<file path="config.mk">
export PLATFORM = ihp-sg13g2
export DESIGN_NAME = uart_rx
export DESIGN_NICKNAME = d
export VERILOG_FILES = /design/src/rtl/uart_rx.sv
export SDC_FILE = /design/constraint.sdc
export NUM_CORES = 1
export LEC_CHECK = 0
export ABC_CLOCK_PERIOD_IN_PS = 3100
export BUFFER_PORTS_ARGS = -buffer_cell sg13g2_buf_2
export CORE_MARGIN = 22
export CORE_UTILIZATION = 30
export DETAILED_ROUTE_END_ITERATION = 10
export PLACE_DENSITY = 0.52
export SETUP_SLACK_MARGIN = 0.05
export SLEW_MARGIN = 20
export SYNTH_ARGS = -nofsm -noshare
export SYNTH_HDL_FRONTEND = slang
export SYNTH_SLANG_ARGS = --single-unit
</file>
<file path="constraint.sdc">
create_clock -name clk -period 3.1 [get_ports clk]
set_clock_uncertainty 0.2 [all_clocks]
set_input_delay 0.31 -clock clk [delete_from_list [all_inputs] [get_ports clk]]
set_output_delay 0.31 -clock clk [all_outputs]
set_load 0.03 [all_outputs]
</file>
<file path="src/rtl/uart_rx.sv">
// 8N1 UART receiver, LSB first, oversampled by the system clock.
// Delivers each byte with a one-cycle fresh strobe and flags bad stop bits.
module uart_rx #(
  parameter int CLKS_PER_BIT = 434
) (
  input  logic       clk,
  input  logic       rst,
  input  logic       rx,
  output logic [7:0] rx_data,
  output logic       rx_data_fresh,
  output logic       rx_frame_err
);

  localparam int CW = $clog2(CLKS_PER_BIT);
  localparam logic [CW-1:0] HALF_LAST = CW'(CLKS_PER_BIT / 2 - 1);
  localparam logic [CW-1:0] FULL_LAST = CW'(CLKS_PER_BIT - 1);

  typedef enum logic [2:0] {
    S_IDLE  = 3'd0,
    S_START = 3'd1,
    S_DATA  = 3'd2,
    S_STOP  = 3'd3,
    S_BREAK = 3'd4
  } state_e;

  state_e        state_q, state_d;
  logic [CW-1:0] cnt_q, cnt_d;
  logic [2:0]    idx_q, idx_d;
  logic [7:0]    sh_q, sh_d;
  logic          sync1_q, sync2_q;
  logic [1:0]    settle_q, settle_d;
  logic          armed_q, armed_d;
  logic [7:0]    data_q, data_d;
  logic          fresh_q, fresh_d;
  logic          err_q, err_d;
  logic          rx_s;
  logic          cnt_full_s;

  assign rx_s       = sync2_q;
  assign cnt_full_s = (cnt_q == FULL_LAST);

  // The synchronizer flops reset high, so rx_s only reflects the real line two
  // cycles after reset; starts are armed only once a genuine high has been seen.
  assign settle_d = {settle_q[0], 1'b1};
  assign armed_d  = armed_q | (settle_q[1] & rx_s);

  // State register, synchronizer and registered outputs.
  always_ff @(posedge clk) begin
    if (rst) begin
      state_q  <= S_IDLE;
      cnt_q    <= {CW{1'b0}};
      idx_q    <= 3'd0;
      sh_q     <= 8'h00;
      sync1_q  <= 1'b1;
      sync2_q  <= 1'b1;
      settle_q <= 2'b00;
      armed_q  <= 1'b0;
      data_q   <= 8'h00;
      fresh_q  <= 1'b0;
      err_q    <= 1'b0;
    end else begin
      state_q  <= state_d;
      cnt_q    <= cnt_d;
      idx_q    <= idx_d;
      sh_q     <= sh_d;
      sync1_q  <= rx;
      sync2_q  <= sync1_q;
      settle_q <= settle_d;
      armed_q  <= armed_d;
      data_q   <= data_d;
      fresh_q  <= fresh_d;
      err_q    <= err_d;
    end
  end

  // Next-state, bit timing and shift register.
  always_comb begin
    state_d = state_q;
    cnt_d   = cnt_q;
    idx_d   = idx_q;
    sh_d    = sh_q;
    case (state_q)
      S_IDLE: begin
        cnt_d = {CW{1'b0}};
        if (!rx_s && armed_q) state_d = S_START;
        else                  state_d = S_IDLE;
      end
      S_START: begin
        if (cnt_q == HALF_LAST) begin
          cnt_d = {CW{1'b0}};
          idx_d = 3'd0;
          if (rx_s) state_d = S_IDLE;
          else      state_d = S_DATA;
        end else begin
          cnt_d = cnt_q + CW'(1);
        end
      end
      S_DATA: begin
        if (cnt_full_s) begin
          sh_d  = {rx_s, sh_q[7:1]};
          cnt_d = {CW{1'b0}};
          idx_d = idx_q + 3'd1;
          if (idx_q == 3'd7) state_d = S_STOP;
          else               state_d = S_DATA;
        end else begin
          cnt_d = cnt_q + CW'(1);
        end
      end
      S_STOP: begin
        if (cnt_full_s) begin
          cnt_d = {CW{1'b0}};
          if (rx_s) state_d = S_IDLE;
          else      state_d = S_BREAK;
        end else begin
          cnt_d = cnt_q + CW'(1);
        end
      end
      S_BREAK: begin
        cnt_d = {CW{1'b0}};
        if (rx_s) state_d = S_IDLE;
        else      state_d = S_BREAK;
      end
      default: begin
        state_d = S_IDLE;
        cnt_d   = {CW{1'b0}};
      end
    endcase
  end

  // Output strobes and byte capture, decided on the stop-bit sample.
  always_comb begin
    data_d  = data_q;
    fresh_d = 1'b0;
    err_d   = 1'b0;
    if (state_q == S_STOP && cnt_full_s) begin
      if (rx_s) begin
        data_d  = sh_q;
        fresh_d = 1'b1;
      end else begin
        err_d   = 1'b1;
      end
    end else begin
      data_d = data_q;
    end
  end

  assign rx_data       = data_q;
  assign rx_data_fresh = fresh_q;
  assign rx_frame_err  = err_q;

endmodule
</file>
==> parameters.txt, run 1 <==
Parameter                              Value

STA
  Tightest slew margin relative to the limit    84.6%
  Maximum clock frequency    606 MHz
  Max-fanout violation count    0
  Final hold violations    0
  WHS    0.0305 ns
  Actual transition at the worst max-transition pin    0.385 ns
  Final number of setup-violating endpoints    0
  Period minus WS final    1.65 ns
  Ratio of final minimum period to clock period    53.3%
  Final slew viol count    0
  RSZ-0062 raised after global routing    no
  Slack of the critical path    1.45 ns
  TNS Setup    0 ns

Power and ir drop
  Int Pwr    0.000774 W
  Peak VDD IR    1.91 mV
  Share of total power in combinational logic    1.5%
  Clock network power share    24.8%
  Switching component of the power    0.000125 W
  Net switching fraction of the power    13.9%
  Relative contribution of sequential cells to total power    73.8%
  Static leakage    435 nW
  Ratio of total power to cell area    241 mW/mm²

Die
  Number of I/O pins    13
  Die boundary width    148 µm
  Height of the chip    148 µm
  Placeable core area    0.0106 mm²
  Die area    0.0218 mm²
  Taps Inserted    0
  Initial Utilization    30.5%
  Floorplan row count    27

GRT
  Total track usage    3.33%
  Pin count of the biggest net entering global routing    9
  Via count of the first global-routing pass    1313
  Wire length of the first global-routing pass    7750 µm
  GRT Residual Overflow    0
  Initial antenna violation count    0

Worst setup path
  Top delay family on crit path    simple AND/OR/NAND/NOR gates
  Data required time of the worst path    3.01 ns
  Critical path capture point type    register
  Type of origin of the critical path    register
  Worst path buffer plus inverter count    1
  Slowest CP cell    nor4_2
  Slowest stage delay, CP    0.28 ns
  Max Fanout on Critical Path    8
  Worst path arrival time    1.56 ns
  Worst Setup Path Type    register to register
  Worst-path cell chain    nand2_2 -> nor4_2 -> nand4_1 -> buf_1 -> mux2_1 -> and2_1

Hold path
  HP Class    primary input to register

Route
  Metal3 WL post-DR    2100 µm
  Ratio of routed vias to standard cells    5.25
  Total Wirelength    4840 µm
  Post-route antenna net violation count    0
  Via count    1245
  Starting DRT DRC Count    44
  WL/cell    20.4 µm
  Metal4 wire length    82 µm
  Routed length on Metal2    2650 µm
  Drt pass-1 iters    4
  Number of DRC violations after detailed routing    0

Clock network
  Number of clock sinks    38
  Clock tree from TritonCTS    built
  H-tree lvl count    3
  Post-CTS resize count    0
  CTS Hold Bufs    0
  Clk pin slew, worst setup/hold paths    0.05 ns
  Total clock buffers created by CTS    9
  Maximum buffer depth of the clock tree    2
  Clock insertion delay at the later pin of the skew report    0.23 ns
  Root Driver    buf_4
  Number of buffers added for setup after CTS    0

Synthesis
  Count leader, synth    dfrbpq_1
  Portion of synthesized cell area occupied by the leading cell type    57.6%
  Cell area after synthesis    0.00323 mm²
  Area contributors post-synth    dfrbpq_1 58%, mux2_1 5.1%, nand2_1 4.7%, a21oi_1 4.2%, and2_1 3.9%
  Instance count of the mapped netlist    176
  Most frequently used flop master after synthesis    dfrbpq_1
  Distinct cells, synth    30
  Most common library cells after synthesis    38 x dfrbpq_1, 21 x nand2_1, 15 x a21oi_1
  Flops & latches, synth    38
  Total of warnings raised by yosys    1
  Mean Syn Cell Area    18.4 µm²
  Leading area contributor after synthesis    dfrbpq_1
  Share of synthesized area occupied by flip-flops and latches    57.6%

Job
  Max_cap viols    0

Cells and area
  Layout overhead on the synthesized area    15.3%
  Share of cells above drive strength 1    10.1%
  Post-layout nets    240
  Number of fill cells in the layout    709
  Antenna cells    0

Placed design
  Placer Congestion    0.475
  Count of input and output buffers    12
  Worst slack at placement    1.44 ns
  Half-perimeter wire length after placement    3570 µm

Run status
  Status    complete, no violations
-- per-layer routing --
layer	track usage, %	share of wire [%]
Metal3	5.48	43
Metal4	0.107	1.7
Metal2	8.06	55
Metal5	0	0.17
-- flip-flops by register name, summed over array words and instances, names as in the netlist --
register,cells
rx_data,8
rx_s,1
sh_q,8
settle_q,2
rx_data_fresh,1
rx_frame_err,1
cnt_q,9
state_q,3
armed_q,1
idx_q,3
sync1_q,1
-- cell families (layout without fill, tap and decap cells) --
logic type      after synthesis  after routing  synth area share (%)
xor+xnor                      8              8                  3.59
other cells                   1             38                 0.225
compound gates               27             27                  7.97
flops                        38             38                  57.6
mux                           9              9                  5.05
buf+inv                      14             38                  3.71
simple gates                 79             79                  21.8
-- worst register-to-register path, stage by stage, from the launching register on --
cell	delay, ns
dfrbpq_1	0.26
nand2_2	0.08
nor4_2	0.28
nand4_1	0.22
buf_1	0.23
mux2_1	0.18
and2_1	0.09
-- worst paths after layout --
check                       from                 endpoint  slack (ns)  cells after the start
max          cnt_q[0]$_SDFF_PP0_  rx_data[5]$_SDFFE_PP0P_        1.45                      6
min                          rst    idx_q[1]$_SDFFE_PP0P_        0.03                      2
max reg2reg  cnt_q[0]$_SDFF_PP0_  rx_data[5]$_SDFFE_PP0P_        1.45                      6
min reg2reg  settle_q[0]$_DFF_P_   settle_q[1]$_SDFF_PP0_        0.06                      1
-- area by class of cell --
class	count	area [µm²]	share of cell area [%]
flip-flops and latches	38	1860	50.0
multi-input cells	123	1240	33.3
tie cells	38	276	7.40
repair buffers	20	167	4.48
clock buffers	9	131	3.51
inverters	7	38.1	1.02
clock inverters	2	10.9	0.292
-- through the flow --
stage | total power [W] | cell area [µm²] | instances | util [%]
2_1_floorplan | 0.000681 | 3500 | 213 | -
3_3_place_gp | 0.000685 | 3590 | 226 | 33.9
3_5_place_dp | 0.000685 | 3590 | 226 | 33.9
4_1_cts | 0.000908 | 3730 | 237 | 35.2
5_1_grt | 0.000931 | 3730 | 237 | 35.2
6_report | 0.000899 | 3730 | 237 | 35.2
-- layout by cell type, fill, tap and decap left out --
master	instances
dfrbpq_1	38
tiehi	38
nand2_1	21
a21oi_1	15
nor2_1	14
and2_1	14
buf_2	12
inv_1	9
mux2_1	9
buf_4	9
buf_1	8
nor2b_1	7
o21ai_1	6
xor2_1	5
a22oi_1	5
nand3_1	4
nand2b_1	4
nor4_1	3
xnor2_1	3
and4_1	2
or2_1	2
nor3_2	1
nand2_2	1
nor4_2	1
nand4_1	1
and3_1	1
a21o_1	1
or4_1	1
nand3b_1	1
nor3_1	1
-- power by group through the flow --
| stage | registers [W] | clock network, W | logic [W] |
|---|---|---|---|
| 2_1_floorplan | 0.000671 | 0 | 0.00000966 |
| 3_3_place_gp | 0.000672 | 0 | 0.0000128 |
| 3_5_place_dp | 0.000672 | 0 | 0.0000128 |
| 4_1_cts | 0.000663 | 0.000232 | 0.0000128 |
| 5_1_grt | 0.000663 | 0.000253 | 0.0000160 |
| 6_report | 0.000664 | 0.000223 | 0.0000131 |
No activity file was read; power rests on OpenSTA's default activity.
==> run 2, diff against run 1 <==
ABC_CLOCK_PERIOD_IN_PS = 1600   (was 3100)
clock period = 1.6 ns   (was 3.1 ns; I/O delays follow)
==> run 2 against run 1 <==
Against the previous run:
- hold slack improved by 0.034 ns
- register-to-register slack got worse by 1.3 ns
- sequential share of layout area fell by 0.91 points
- fmax rose by 14%
- combinational power rose by 120%
- die area did not move
- final area rose by 1.8%
- via count rose by 0.80%
- critical endpoint is now sh_q[1]$_SDFFE_PP0P_
- non-clock buffer count rose by 3
- power rose by 94%
- count of clock-buffer cells in the layout did not move
- critical path type unchanged
- critical path depth rose by 1
==> parameters.txt, run 2 (synthesized netlist as in run 1, its figures left out) <==
Parameter                              Value

Clock network
  Root Driver    buf_4
  Number of clock sinks    38 (unchanged)
  Clk pin slew, worst setup/hold paths    0.04 ns (about the same)
  Maximum buffer depth of the clock tree    2 (unchanged)
  Clock insertion delay at the later pin of the skew report    0.23 ns (about the same)
  H-tree lvl count    3 (unchanged)
  Clock tree from TritonCTS    built
  Total clock buffers created by CTS    9 (unchanged)

STA
  Period minus WS final    1.45 ns (-0.199 ns)
  Final number of setup-violating endpoints    0 (unchanged)
  Final hold violations    0 (unchanged)
  Max-fanout violation count    0 (unchanged)
  Actual transition at the worst max-transition pin    0.280 ns (-0.105 ns)
  Slack of the critical path    0.147 ns (-1.30 ns)
  RSZ-0062 raised after global routing    yes
  TNS Setup    0 ns (unchanged)
  Final slew viol count    0 (unchanged)
  Maximum clock frequency    688 MHz (+14%)
  Ratio of final minimum period to clock period    90.8% (+38 points)
  Tightest slew margin relative to the limit    88.8% (+4.2 points)

Worst setup path
  Worst Setup Path Type    register to register
  Max Fanout on Critical Path    7 (-1)
  Worst-path cell chain    nand2_2 -> nor4_2 -> buf_1 -> and3_1 -> buf_2 -> nand2_1 -> a21oi_1
  Startpoint of the worst-slack reg-to-reg timing path    cnt_q[0]$_SDFF_PP0_
  Slowest stage delay, CP    0.26 ns (-0.02 ns)
  Critical path capture point type    register
  Launch point of the critical path    cnt_q[0]$_SDFF_PP0_
  Data required time of the worst path    1.50 ns (-1.51 ns)
  Type of origin of the critical path    register
  Worst path arrival time    1.35 ns (-0.21 ns)
  Slowest CP cell    dfrbpq_1

GRT
  Via count of the first global-routing pass    1329 (+1.2%)
  Total track usage    3.24% (-0.092 points)
  Busiest layer in global routing    Metal2
  Global Route Metal3 Usage    5.50% (+0.016 points)
  Initial antenna violation count    0 (unchanged)
  Pin count of the biggest net entering global routing    9 (unchanged)
  GRT Residual Overflow    0 (unchanged)
  Metal2 capacity usage during global routing    7.72% (-0.34 points)
  Wire length of the first global-routing pass    7650 µm (-1.3%)
  GR Util Metal4    0% (-0.11 points)

Placed design
  Worst slack at placement    0.121 ns (-1.32 ns)
  Count of input and output buffers    12 (unchanged)
  Placer Congestion    0.473 (-0.50%)
  Half-perimeter wire length after placement    3400 µm (-4.6%)
  Number of cells after detailed placement    226 (unchanged)
  Standard cell area after detailed placement    0.00359 mm² (about the same)

Route
  Routed length on Metal2    2380 µm (-10%)
  Drt pass-1 iters    4 (unchanged)
  Total Wirelength    4570 µm (-5.7%)
  Metal4 wire length    20 µm (-76%)
  Ratio of routed vias to standard cells    5.23 (-0.46%)
  Via count    1255 (+0.80%)
  Metal3 WL post-DR    2170 µm (+3.2%)
  Number of DRC violations after detailed routing    0 (unchanged)
  Post-route antenna net violation count    0 (unchanged)
  WL/cell    19.0 µm (-6.9%)
  Starting DRT DRC Count    34 (-23%)

Cells and area
  Area used by sequential logic in the layout    0.00186 mm² (unchanged)
  Antenna cells    0 (unchanged)
  Commonest cells after routing, fill and taps aside    38 x dfrbpq_1, 38 x tiehi, 21 x nand2_1
  Register name with the most flops    cnt_q
  Layout overhead on the synthesized area    17.5%
  Post-layout nets    243 (+1.3%)
  Area taken by multi-input logic gates    0.00125 mm² (+0.88%)
  Final instance area    0.00380 mm² (+1.8%)
  Final core occ    35.9% (+0.65 points)
  Share of cells above drive strength 1    11.3% (+1.1 points)
  Flip-flop count of the largest register after layout    9 (unchanged)
  Number of fill cells in the layout    694 (-2.1%)
  Post-layout instance count excluding filler cells    240 (+1.3%)

Power and ir drop
  Switching component of the power    0.000239 W (+91%)
  Int Pwr    0.00150 W (+94%)
  Net switching fraction of the power    13.7% (-0.21 points)
  Static leakage    433 nW (-0.36%)
  Peak VDD IR    4.56 mV (+140%)
  Clock network power share    24.5% (-0.3 points)
  Share of total power in combinational logic    1.7% (+0.2 points)
  Relative contribution of sequential cells to total power    73.8% (about the same)
  Ratio of total power to cell area    459 mW/mm² (+90%)

Hold path
  HP Class    register to register
  Hold_sp    settle_q[0]$_DFF_P_

Die
  Number of I/O pins    13 (unchanged)
  Height of the chip    148 µm (unchanged)
  Taps Inserted    0 (unchanged)
  Floorplan row count    27 (unchanged)
  Die area    0.0218 mm² (unchanged)
  Initial Utilization    30.5% (unchanged)
  Die boundary width    148 µm (unchanged)
  Placeable core area    0.0106 mm² (unchanged)

Job
  Max_cap viols    0 (unchanged)

Run status
  Status    complete, no violations
run 2: per-stage QoR:
step	hold WS (ns)	total power, W
after global routing	0.0708	0.00180
after global placement	0.0544	0.00133
after CTS	0.0672	0.00176
after floorplan	0.0464	0.00132
after detailed placement	0.0529	0.00133
final	0.0643	0.00174
run 2: final cells by class:
| type | count | share of cell area [%] |
|---|---|---|
| inverter | 7 | 1.00 |
| tie | 38 | 7.27 |
| sequential | 38 | 49.0 |
| multi-input combinational | 123 | 33.0 |
| clock buffer | 9 | 3.44 |
| timing repair buffer | 23 | 5.93 |
| clock inverter | 2 | 0.287 |
run 2: worst paths after layout:
check,to,slack (ns),depth (start not counted)
max,sh_q[1]$_SDFFE_PP0P_,0.15,7
min,settle_q[1]$_SDFF_PP0_,0.06,1
max reg2reg,sh_q[1]$_SDFFE_PP0P_,0.15,7
min reg2reg,settle_q[1]$_SDFF_PP0_,0.06,1
run 2: critical path, delay by kind of cell (launching register included):
| family | cells | cell delay [ns] |
|---|---|---|
| flops | 1 | 0.26 |
| buf+inv | 2 | 0.30 |
| simple gates | 4 | 0.50 |
| compound gates | 1 | 0.06 |
run 2: metal layers:
metal / share of wire [%] / vias to the layer above
Metal1: - / 710
Metal2: 52 / 541
Metal3: 48 / 4
Metal4: 0.44 / 0
Metal5: 0 / -
run 2: power by group through the flow:
stage / Combinational (W) / Sequential [W] / Clock (W)
final: 0.0000294 / 0.00129 / 0.000427
after global routing: 0.0000346 / 0.00128 / 0.000483
after CTS: 0.0000290 / 0.00129 / 0.000444
after detailed placement: 0.0000247 / 0.00130 / 0
after global placement: 0.0000242 / 0.00130 / 0
after floorplan: 0.0000187 / 0.00130 / 0
run 2: what timing repair did:
action                                  in CTS  in global routing
setup buffers                                0                  0
endpoints found under the setup margin       0                  9
resized for setup                            0                  3
hold buffers                                 3                  0
endpoints found under the hold margin        3                  0
==> run 3, diff against run 2 <==
BUFFER_PORTS_ARGS = -buffer_cell sg13g2_buf_1   (was -buffer_cell sg13g2_buf_2)
GPL_ROUTABILITY_DRIVEN = 1   (was unset)
==> run 3 against run 2 <==
Against the previous run:
- count of clock-buffer cells in the layout is the same
- fmax grew 0.91%
- register-to-register slack is essentially flat
- largest power group unchanged
==> parameters.txt, run 3 (synthesized netlist as in run 1, its figures left out) <==
Parameter                              Value

Power and ir drop
  Switching component of the power    0.000234 W (-2.2%)
  Net switching fraction of the power    13.5% (-0.25 points)
  Int Pwr    0.00150 W (-0.11%)
  Relative contribution of sequential cells to total power    74.1% (+0.3 points)
  Peak VDD IR    3.43 mV (-25%)
  Share of total power in combinational logic    1.6% (about the same)
  Clock network power share    24.3% (-0.2 points)
  Ratio of total power to cell area    460 mW/mm² (+0.27%)
  Static leakage    433 nW (about the same)

Worst setup path
  Type of origin of the critical path    register
  Slowest CP cell    dfrbpq_1
  Worst path arrival time    1.33 ns (-0.02 ns)
  R2R Path End    sh_q[4]$_SDFFE_PP0P_
  Startpoint of the worst-slack reg-to-reg timing path    cnt_q[0]$_SDFF_PP0_
  Data required time of the worst path    1.49 ns (about the same)
  Slowest stage delay, CP    0.26 ns (about the same)
  Launch point of the critical path    cnt_q[0]$_SDFF_PP0_
  Max Fanout on Critical Path    7 (unchanged)
  Flop-to-flop setup slack    0.16 ns (about the same)
  Cell mode on critical path    buf_2
  Critical path capture point type    register
  Worst Setup Path Type    register to register
  Worst-path cell chain    nand2_2 -> nor4_2 -> buf_2 -> and3_1 -> buf_2 -> nand2_1 -> a21oi_1
  Number of cells on the worst reg-to-reg path    7 (unchanged)

Placed design
  Placer Congestion    0.475 (+0.40%)
  Half-perimeter wire length after placement    3460 µm (+1.7%)
  Standard cell area after detailed placement    0.00357 mm² (-0.35%)
  Count of input and output buffers    12 (unchanged)

STA
  RSZ-0062 raised after global routing    yes
  TNS Setup    0 ns (unchanged)
  Final slew viol count    0 (unchanged)
  Period minus WS final    1.44 ns (-0.0132 ns)
  Max-fanout violation count    0 (unchanged)
  Final hold violations    0 (unchanged)
  Tightest slew margin relative to the limit    92.3% (+3.4 points)
  Maximum clock frequency    695 MHz (+0.91%)
  Ratio of final minimum period to clock period    90.0% (-0.82 points)
  Final number of setup-violating endpoints    0 (unchanged)
  Actual transition at the worst max-transition pin    0.193 ns (-0.0862 ns)

GRT
  GRT Residual Overflow    0 (unchanged)
  Total track usage    3.25% (+0.014 points)
  Wire length of the first global-routing pass    7850 µm (+2.6%)
  Pin count of the biggest net entering global routing    9 (unchanged)
  Via count of the first global-routing pass    1344 (+1.1%)
  Initial antenna violation count    0 (unchanged)

Cells and area
  Antenna cells    0 (unchanged)
  Flip-flop count of the largest register after layout    9 (unchanged)
  Final instance area    0.00377 mm² (-0.67%)
  Register name with the most flops    cnt_q
  Post-layout nets    244 (+0.41%)
  Number of fill cells in the layout    699 (+0.72%)
  Layout overhead on the synthesized area    16.7%
  Commonest cells after routing, fill and taps aside    38 x dfrbpq_1, 38 x tiehi, 21 x nand2_1
  Share of cells above drive strength 1    7.05% (-4.2 points)

Job
  Max_cap viols    0 (unchanged)

Route
  Metal3 WL post-DR    2080 µm (-4.4%)
  Starting DRT DRC Count    49 (+44%)
  Number of DRC violations after detailed routing    0 (unchanged)
  Drt pass-1 iters    4 (unchanged)
  Total Wirelength    4610 µm (+1.0%)
  Via count    1232 (-1.8%)
  Metal4 wire length    57 µm (+190%)
  WL/cell    19.1 µm (+0.59%)
  Post-route antenna net violation count    0 (unchanged)
  Ratio of routed vias to standard cells    5.11 (-2.2%)
  Routed length on Metal2    2480 µm (+4.3%)

Clock network
  Clock tree from TritonCTS    built
  Root Driver    buf_4
  Maximum buffer depth of the clock tree    2 (unchanged)
  H-tree lvl count    3 (unchanged)
  Total clock buffers created by CTS    9 (unchanged)
  Clock insertion delay at the later pin of the skew report    0.22 ns (about the same)
  Number of clock sinks    38 (unchanged)
  Clk pin slew, worst setup/hold paths    0.04 ns (about the same)

Die
  Floorplan row count    27 (unchanged)
  Number of I/O pins    13 (unchanged)
  Die boundary width    148 µm (unchanged)
  Height of the chip    148 µm (unchanged)
  Placeable core area    0.0106 mm² (unchanged)
  Die area    0.0218 mm² (unchanged)
  Initial Utilization    30.5% (unchanged)
  Taps Inserted    0 (unchanged)

Hold path
  Depth of the worst hold-timing path    1 (unchanged)
  End of the worst hold path    settle_q[1]$_SDFF_PP0_
  HP Class    register to register
  Hold_sp    settle_q[0]$_DFF_P_

Run status
  Status    complete, no violations
[run 3: cell types whose count changed in the layout (fill, tap and decap cells not counted), sizes merged]
cell and change:
dlygate4sd3 -1, buf +2
[run 3: cell type report]
type / instances / area [µm²] / share of cell area [%]
sequential: 38 / 1860 / 49.4
multi-input combinational: 123 / 1250 / 33.3
tie: 38 / 276 / 7.31
timing repair buffer: 24 / 200 / 5.29
clock buffer: 9 / 131 / 3.46
inverter: 7 / 38.1 / 1.01
clock inverter: 2 / 10.9 / 0.289
[run 3: how the worst max path moves through the flow]
| stage | to | slack [ns] | cells after the start |
|---|---|---|---|
| CTS | sh_q[4]$_SDFFE_PP0P_ | 0.07 | 7 |
| finish | sh_q[4]$_SDFFE_PP0P_ | 0.16 | 7 |
| detailed placement | sh_q[4]$_SDFFE_PP0P_ | 0.10 | 7 |
| global route | sh_q[4]$_SDFFE_PP0P_ | 0.04 | 7 |
| global placement | sh_q[4]$_SDFFE_PP0P_ | 0.14 | 7 |
| floorplan | rx_data[0]$_SDFFE_PP0P_ | 0.28 | 6 |
[run 3: routing by layer]
layer	share of wire (%)	track usage (%)
Metal2	54	7.80
Metal3	45	5.48
Metal4	1.2	0
Metal5	0	0
[run 3: what timing repair did]
item | in CTS | in global routing
gates resized for setup | 0 | 3
hold endpoints to repair | 3 | 0
setup buffers | 0 | 1
hold buffers | 2 | 0
setup endpoints to repair | 0 | 12
[run 3: critical path: cells and delay by family (launching register included)]
family / cells / cell delay (ns)
compound gates: 1 / 0.08
buf+inv: 2 / 0.28
flops: 1 / 0.26
simple gates: 4 / 0.48
[run 3: per-stage QoR]
step           setup slack, ns  total power, W  util (%)  hold slack (ns)  instances
2_1_floorplan            0.277         0.00132         -           0.0464        213
3_3_place_gp             0.140         0.00133      33.8           0.0538        227
3_5_place_dp             0.100         0.00133      33.8           0.0522        227
4_1_cts                 0.0745         0.00175      35.4           0.0638        240
5_1_grt                 0.0411         0.00180      35.6           0.0696        241
6_report                 0.161         0.00173      35.6           0.0631        241
[run 3: power groups by stage]
| stage | Clock (W) | Combinational [W] | Sequential, W |
|---|---|---|---|
| after floorplan | 0 | 0.0000187 | 0.00130 |
| after global placement | 0 | 0.0000238 | 0.00130 |
| after CTS | 0.000440 | 0.0000266 | 0.00129 |
| after global routing | 0.000481 | 0.0000322 | 0.00128 |
| final | 0.000422 | 0.0000272 | 0.00129 |
| after detailed placement | 0 | 0.0000237 | 0.00130 |
